### src/rtl/vmem_pkg.sv
// -----------------------------------------------------------------------------
// vmem_pkg
// Shared definitions for the vector load/store sequencer: the lane count,
// the sequencer state enumeration and the legal vector-size check.
// -----------------------------------------------------------------------------
package vmem_pkg;

   localparam int NLANES = 5;

   typedef enum logic [1:0] {
      ST_IDLE  = 2'd0,
      ST_STORE = 2'd1,
      ST_LOAD  = 2'd2,
      ST_FIN   = 2'd3
   } state_t;

   // A vector moves between 1 and NLANES lanes; anything else is rejected.
   function automatic logic vsize_legal(input logic [2:0] v);
      return (v != 3'd0) && (v <= 3'(NLANES));
   endfunction

endpackage

### src/rtl/vmem_lane_buf.sv
// -----------------------------------------------------------------------------
// vmem_lane_buf
// NLANES x DW lane buffer used by the vector sequencer.
// Ports:
//   clk, reset   - clock, synchronous active-high reset (clears all lanes)
//   i_cap        - parallel load of all lanes from i_cap_data (store snapshot)
//   i_cap_data   - all lanes, lane 0 in the least significant slot
//   i_wr         - single-lane write of i_wr_data at i_idx (load beat)
//   i_idx        - lane index shared by the single-lane write and read
//   o_rd_data    - lane at i_idx (store data for the current beat)
//   o_lanes      - all lanes in parallel (register file write data)
// -----------------------------------------------------------------------------
module vmem_lane_buf
   import vmem_pkg::*;
#(
   parameter int DW = 32
) (
   input  logic                         clk,
   input  logic                         reset,
   input  logic                         i_cap,
   input  logic [NLANES-1:0][DW-1:0]    i_cap_data,
   input  logic                         i_wr,
   input  logic [2:0]                   i_idx,
   input  logic [DW-1:0]                i_wr_data,
   output logic [DW-1:0]                o_rd_data,
   output logic [NLANES-1:0][DW-1:0]    o_lanes
);

   logic [NLANES-1:0][DW-1:0] r_lane;
   logic                      w_idx_ok;

   assign w_idx_ok = (i_idx < 3'(NLANES));

   always_ff @(posedge clk) begin
      if (reset) begin
         r_lane <= '0;
      end else if (i_cap) begin
         r_lane <= i_cap_data;
      end else if (i_wr && w_idx_ok) begin
         r_lane[i_idx] <= i_wr_data;
      end
   end

   assign o_rd_data = w_idx_ok ? r_lane[i_idx] : '0;
   assign o_lanes   = r_lane;

endmodule

### src/rtl/vmem_seq.sv
// -----------------------------------------------------------------------------
// vmem_seq
// Vector load/store sequencer between the 5-lane vector register file and a
// single-word memory port. A store snapshots the register lanes in one cycle
// and serializes them to memory; a load gathers words one beat at a time and
// writes them back as a single all-lane register write.
// Ports:
//   clk, reset                 - clock, synchronous active-high reset
//   start/is_store/vsize/
//   base_addr/vreg             - command, sampled only while idle
//   busy, done, err            - status; done/err are one-cycle pulses
//   mem_req/mem_ready/mem_we/
//   mem_addr/mem_wd/mem_rd     - memory beat interface (ready-qualified)
//   vrf_ra, vrf_rd1..5         - register file read (combinational in idle)
//   vrf_we/vrf_wa/vrf_wd1..5   - register file vector write
//   vrf_vector_op/size         - register file vector qualifier and lane count
// -----------------------------------------------------------------------------
module vmem_seq
   import vmem_pkg::*;
#(
   parameter int DW  = 32,
   parameter int AW  = 32,
   parameter int RAW = 4
) (
   input  logic            clk,
   input  logic            reset,
   input  logic            start,
   input  logic            is_store,
   input  logic [2:0]      vsize,
   input  logic [AW-1:0]   base_addr,
   input  logic [RAW-1:0]  vreg,
   output logic            busy,
   output logic            done,
   output logic            err,
   output logic            mem_req,
   input  logic            mem_ready,
   output logic            mem_we,
   output logic [AW-1:0]   mem_addr,
   output logic [DW-1:0]   mem_wd,
   input  logic [DW-1:0]   mem_rd,
   output logic [RAW-1:0]  vrf_ra,
   input  logic [DW-1:0]   vrf_rd1,
   input  logic [DW-1:0]   vrf_rd2,
   input  logic [DW-1:0]   vrf_rd3,
   input  logic [DW-1:0]   vrf_rd4,
   input  logic [DW-1:0]   vrf_rd5,
   output logic            vrf_we,
   output logic [RAW-1:0]  vrf_wa,
   output logic [DW-1:0]   vrf_wd1,
   output logic [DW-1:0]   vrf_wd2,
   output logic [DW-1:0]   vrf_wd3,
   output logic [DW-1:0]   vrf_wd4,
   output logic [DW-1:0]   vrf_wd5,
   output logic            vrf_vector_op,
   output logic [2:0]      vrf_vector_size
);

   state_t                    r_state;
   logic [2:0]                r_i;
   logic [2:0]                r_vsize;
   logic [RAW-1:0]            r_vreg;
   logic [AW-1:0]             r_addr;
   logic                      r_mem_req;
   logic                      r_mem_we;
   logic                      r_done;
   logic                      r_err;
   logic                      r_vrf_we;

   logic                      w_idle;
   logic                      w_legal;
   logic                      w_cap;
   logic                      w_ld_wr;
   logic                      w_last;
   logic [NLANES-1:0][DW-1:0] w_cap_data;
   logic [NLANES-1:0][DW-1:0] w_lanes;
   logic [DW-1:0]             w_rd_data;

   assign w_idle     = (r_state == ST_IDLE);
   assign w_legal    = vsize_legal(vsize);
   assign w_cap      = w_idle && start && is_store && w_legal;
   assign w_ld_wr    = (r_state == ST_LOAD) && mem_ready;
   assign w_last     = (r_i == (r_vsize - 3'd1));
   assign w_cap_data = {vrf_rd5, vrf_rd4, vrf_rd3, vrf_rd2, vrf_rd1};

   vmem_lane_buf #(.DW(DW)) u_buf (
      .clk        (clk),
      .reset      (reset),
      .i_cap      (w_cap),
      .i_cap_data (w_cap_data),
      .i_wr       (w_ld_wr),
      .i_idx      (r_i),
      .i_wr_data  (mem_rd),
      .o_rd_data  (w_rd_data),
      .o_lanes    (w_lanes)
   );

   always_ff @(posedge clk) begin
      if (reset) begin
         r_state   <= ST_IDLE;
         r_i       <= '0;
         r_vsize   <= '0;
         r_vreg    <= '0;
         r_addr    <= '0;
         r_mem_req <= 1'b0;
         r_mem_we  <= 1'b0;
         r_done    <= 1'b0;
         r_err     <= 1'b0;
         r_vrf_we  <= 1'b0;
      end else begin
         case (r_state)
            ST_IDLE: begin
               if (start) begin
                  if (w_legal) begin
                     r_vsize   <= vsize;
                     r_vreg    <= vreg;
                     // Beats are word-granular: drop the byte offset.
                     r_addr    <= base_addr & ~AW'(3);
                     r_i       <= '0;
                     r_mem_req <= 1'b1;
                     r_mem_we  <= is_store;
                     r_state   <= is_store ? ST_STORE : ST_LOAD;
                  end else begin
                     r_done  <= 1'b1;
                     r_err   <= 1'b1;
                     r_state <= ST_FIN;
                  end
               end
            end
            ST_STORE, ST_LOAD: begin
               if (mem_ready) begin
                  r_i    <= r_i + 3'd1;
                  r_addr <= r_addr + AW'(4);
                  if (w_last) begin
                     r_mem_req <= 1'b0;
                     r_mem_we  <= 1'b0;
                     r_done    <= 1'b1;
                     // Only a load hands its gathered lanes to the register file.
                     r_vrf_we  <= (r_state == ST_LOAD);
                     r_state   <= ST_FIN;
                  end
               end
            end
            default: begin
               r_done   <= 1'b0;
               r_err    <= 1'b0;
               r_vrf_we <= 1'b0;
               r_state  <= ST_IDLE;
            end
         endcase
      end
   end

   assign busy     = !w_idle;
   assign done     = r_done;
   assign err      = r_err;
   assign mem_req  = r_mem_req;
   assign mem_we   = r_mem_we;
   assign mem_addr = r_addr;
   assign mem_wd   = w_rd_data;

   // While idle the read port follows the command so the snapshot is ready at
   // the accepting edge; afterwards it tracks the latched register.
   assign vrf_ra          = w_idle ? vreg : r_vreg;
   assign vrf_vector_op   = w_idle ? (start & is_store) : r_vrf_we;
   assign vrf_vector_size = w_idle ? vsize : r_vsize;

   assign vrf_we  = r_vrf_we;
   assign vrf_wa  = r_vreg;
   assign vrf_wd1 = w_lanes[0];
   assign vrf_wd2 = w_lanes[1];
   assign vrf_wd3 = w_lanes[2];
   assign vrf_wd4 = w_lanes[3];
   assign vrf_wd5 = w_lanes[4];

endmodule

### config.mk
export PLATFORM = ihp-sg13g2
export DESIGN_NAME = vmem_seq
export DESIGN_NICKNAME = d
export VERILOG_FILES = /design/src/rtl/vmem_pkg.sv /design/src/rtl/vmem_lane_buf.sv /design/src/rtl/vmem_seq.sv
export SDC_FILE = /design/constraint.sdc
export NUM_CORES = 1
export LEC_CHECK = 0
export BUFFER_PORTS_ARGS = -buffer_cell sg13g2_buf_2
export CAP_MARGIN = 20
export CORE_AREA = 22 22 262 242
export DETAILED_ROUTE_END_ITERATION = 10
export DIE_AREA = 0 0 284 264
export GPL_TIMING_DRIVEN = 0
export PLACE_DENSITY = 0.69
export SLEW_MARGIN = 20
export SYNTH_ARGS = -nofsm -noshare
export SYNTH_HDL_FRONTEND = slang
export SYNTH_SLANG_ARGS = --single-unit
export TNS_END_PERCENT = 30
### constraint.sdc
create_clock -name clk -period 2.5 [get_ports clk]
set_input_delay 0.5 -clock clk [delete_from_list [all_inputs] [get_ports clk]]
set_output_delay 0.5 -clock clk [all_outputs]
set_load 0.005 [all_outputs]
==> impl_metrics.py <==
metrics = {
    "run_status": {
        "outcome": "finished clean",
    },
    "sta": {
        "rsz0062_at_grt": "false",
        "period_minus_slack_ns": 2.396,
        "slew_viol_final": 0,
        "final.period_utilization": 0.9586,
        "hold_viol": 0,
        "worstMarginPinSlew_ns": 0.3115,
        "worst_hold_slack_ns": 0.3138,
        "drv_fanout": 0,
        "max_freq_mhz": 417.3,
        "fin_skew_ns": 0.01184,
        "finalSetupViolations": 0,
        "slew_headroom": 0.8758,
    },
    "floorplan": {
        "tap_cells": 0,
        "die_width_um": 284,
        "ios": 478,
        "rows": 58,
        "die_area_um2": 74980,
        "core_area_um2": 52510,
        "fp.dieH_um": 264,
        "initial_core_util": 0.4405,
    },
    "grt": {
        "first_global_vias": 14820,
        "grt_remaining_overflow": 0,
        "antenna_found_initial": 0,
        "grt_max_degree": 9,
        "grt_pass1_wl_um": 127300,
        "grt_usage": 0.1545,
    },
    "synth": {
        "yosysWarningCount": 1,
        "syn_area_per_cell_um2": 16.10,
        "ys_types": 35,
        "yosysTopAreaCellShare": 0.4384,
        "yosysSeqAreaShare": 0.4384,
        "ys_ff_latch": 207,
        "yosys-top-cells-area": "dfrbpq_1 44%, a221oi_1 10%, nor3_1 6.9%",
        "syn_area_um2": 23130,
        "syn_inst": 1437,
        "yosys.area.top_type": "dfrbpq_1",
    },
    "power_and_ir_drop": {
        "vdd_drop_max_uv": 5270,
        "power.density_nw_per_um2": 312.7,
        "leakage_uw": 1.493,
    },
    "cts": {
        "cts.sinks": 207,
        "root_buffer": "buf_8",
        "clkLatencyLatePin_ns": 0.31,
        "post-cts-setup-buffers": 0,
        "postCtsHoldBufs": 0,
        "clk_path_buf_depth": 3,
        "cts_tree": "done",
        "path_clk_slew_ns": 0.03,
        "htreeDepth": 2,
        "numCtsBuffers": 31,
    },
    "route": {
        "drtPass1Iterations": 5,
        "drt_wl_total_um": 91910,
        "ant_nets": 0,
        "via_per_inst": 6.460,
        "drt_iter0_drc": 1257,
        "drc": 0,
        "wl_per_cell_um": 40.01,
        "vias": 14840,
    },
    "worst_hold_path": {
        "hp-start": "vrf_wa[1]",
        "worstHoldPathCells": 2,
        "whs_endpoint": "vrf_wa[1]",
        "hold_path_class": "reg -> reg",
    },
    "setup_path": {
        "crit_family": "buffers and inverters",
        "crit_chain": "buf_2 -> buf_2 -> buf_4 -> buf_4 -> nor3_2 -> buf_1 -> buf_1 -> a22oi_1 -> inv_1 -> buf_2",
        "cp.required_ns": 2.00,
        "max_stage_delay_ns": 0.26,
        "rr_worst_depth": 12,
        "cp_num_buf_inv": 8,
        "path_common_cell": "buf_2",
        "worstPathArrival_ns": 1.90,
        "end_kind": "output pin",
        "reg2reg_slack_ns": 0.25,
        "worstSetupPathType": "reg -> out",
        "crit_slowest_cell": "buf_1",
        "crit_fanout": 8,
        "r2r-start": "r_state[1]",
        "critPathLaunchType": "register",
        "r2r_end": "u_buf.o_lanes[30]",
    },
    "placement": {
        "gp_congestion": 0.6358,
        "io_buffers": 471,
        "dp_hpwl_um": 76710,
        "dpl_cell_area_um2": 29980,
    },
    "finish": {
        "final_cell_area_um2": 31410,
        "drive_above_1_share": 0.2682,
        "num-nets-final": 2532,
        "diodes": 0,
        "area_delta_synth_final_pct": 35.79,
        "fillerInstances": 2883,
    },
    "run": {
        "drv_cap": 0,
    },
}
-- worst max path at each step --
stage	startpoint	end	slack (ns)	cells after the start
final	r_i[0]	mem_wd[3]	0.10	10
after global routing	r_i[0]	mem_wd[3]	0.006	10
after CTS	r_i[1]	mem_wd[11]	0.009	9
after detailed placement	r_i[0]	mem_wd[23]	-0.20	10
after global placement	is_store	vrf_vector_op	0.37	6
after floorplan	is_store	vrf_vector_op	0.92	5
-- cell type report --
type	instances	area (µm²)	share of cell area
buffer	162	1568	0.04991
timing repair buffer	619	5383	0.1714
clock inverter	1	5.443	0.0001733
tie	209	1517	0.04829
multi-input combinational	1015	11130	0.3544
clock buffer	33	1388	0.04419
inverter	51	277.6	0.008838
sequential	207	10140	0.3228
-- placed cells by master, fill, tap and decap left out, types with 21 or more instances in the layout --
| cell type | count |
|---|---|
| inv_1 | 52 |
| buf_16 | 28 |
| nand3_1 | 35 |
| buf_4 | 31 |
| mux4_1 | 32 |
| mux2_1 | 21 |
| o21ai_1 | 32 |
| buf_2 | 538 |
| nor2_1 | 184 |
| a221oi_1 | 166 |
| nand2_1 | 45 |
| nor2b_1 | 163 |
| buf_1 | 207 |
| dfrbpq_1 | 207 |
| nor3_1 | 177 |
| tiehi | 207 |
| a21oi_1 | 38 |
| a22oi_1 | 45 |
-- power breakdown --
part | total (µW) | switching, µW | internal (µW)
clock network | 2800 | 1040 | 1770
logic | 1950 | 1050 | 904
registers | 5060 | 180 | 4880
-- flip-flops by register name, indices dropped and copies added, names as in the netlist --
register       count
u_buf.o_lanes    160
mem_req            1
mem_we             1
err                1
r_i                3
r_state            2
r_vsize            3
done               1
vrf_we             1
mem_addr          30
vrf_wa             4
-- per-stage QoR --
stage	worst slack (ns)	util	setup TNS (ns)	total power, µW	std cells
after floorplan	0.9212	-	0	6043	1644
after global placement	0.3719	0.5505	0	6878	2115
after detailed placement	-0.1999	0.5709	-1.259	7003	2263
after CTS	0.008600	0.5980	0	9763	2297
after global routing	0.006179	0.5982	0	10060	2297
final	0.1036	0.5982	0	9821	2297
-- cell usage after synthesis, drive strengths merged --
library cell	number
dfrbpq	207
nor2	186
nor3	178
a221oi	166
nor2b	163
buf	162
inv	51
nand2	47
a22oi	45
a21oi	38
nand3	35
mux4	32
o21ai	32
mux2	21
nand4	16
nor4	13
and2	10
nand2b	6
and4	5
or4	5
a21o	4
and3	4
nand3b	4
xnor2	2
xor2	2
or3	1
tiehi	1
tielo	1
-- per-layer routing --
| layer | wire length [µm] | vias up | GRT usage |
|---|---|---|---|
| Metal1 | - | 6969 | - |
| Metal2 | 42160 | 7146 | 0.3503 |
| Metal3 | 43250 | 702 | 0.2622 |
| Metal4 | 6140 | 22 | 0.01397 |
| Metal5 | 353 | - | 0.001558 |
-- worst reg2reg max path, stage delays in order, from the launching register on --
cell      delay [ns]
dfrbpq_1        0.17
buf_4           0.07
buf_1           0.15
nor2_2          0.14
and4_1          0.19
buf_8           0.09
buf_2           0.18
buf_4           0.16
buf_1           0.27
buf_2           0.17
buf_1           0.24
a221oi_1        0.16
nor3_1          0.11
-- cells by family (layout without fill, tap and decap cells) --
family                    count (synthesis)  count (layout)  share of synthesized area
other                                     2             209                  0.0006275
AOI/OAI and AO/OA                       285             285                     0.1549
xor gates and xnor gates                  4               4                   0.002510
and+or+nand+nor                         673             673                     0.2545
DFF                                     207             207                     0.4384
muxes                                    53              53                    0.06919
buffers and inverters                   213             866                    0.07978
-- repair_timing --
item | 4_1_cts | 5_1_grt
hold endpoints to repair | 0 | 0
pin swaps | 0 | 0
gates resized for setup | 7 | 5
setup endpoints to repair | 26 | 37
Note: power is estimated with default switching activity, not from simulation.
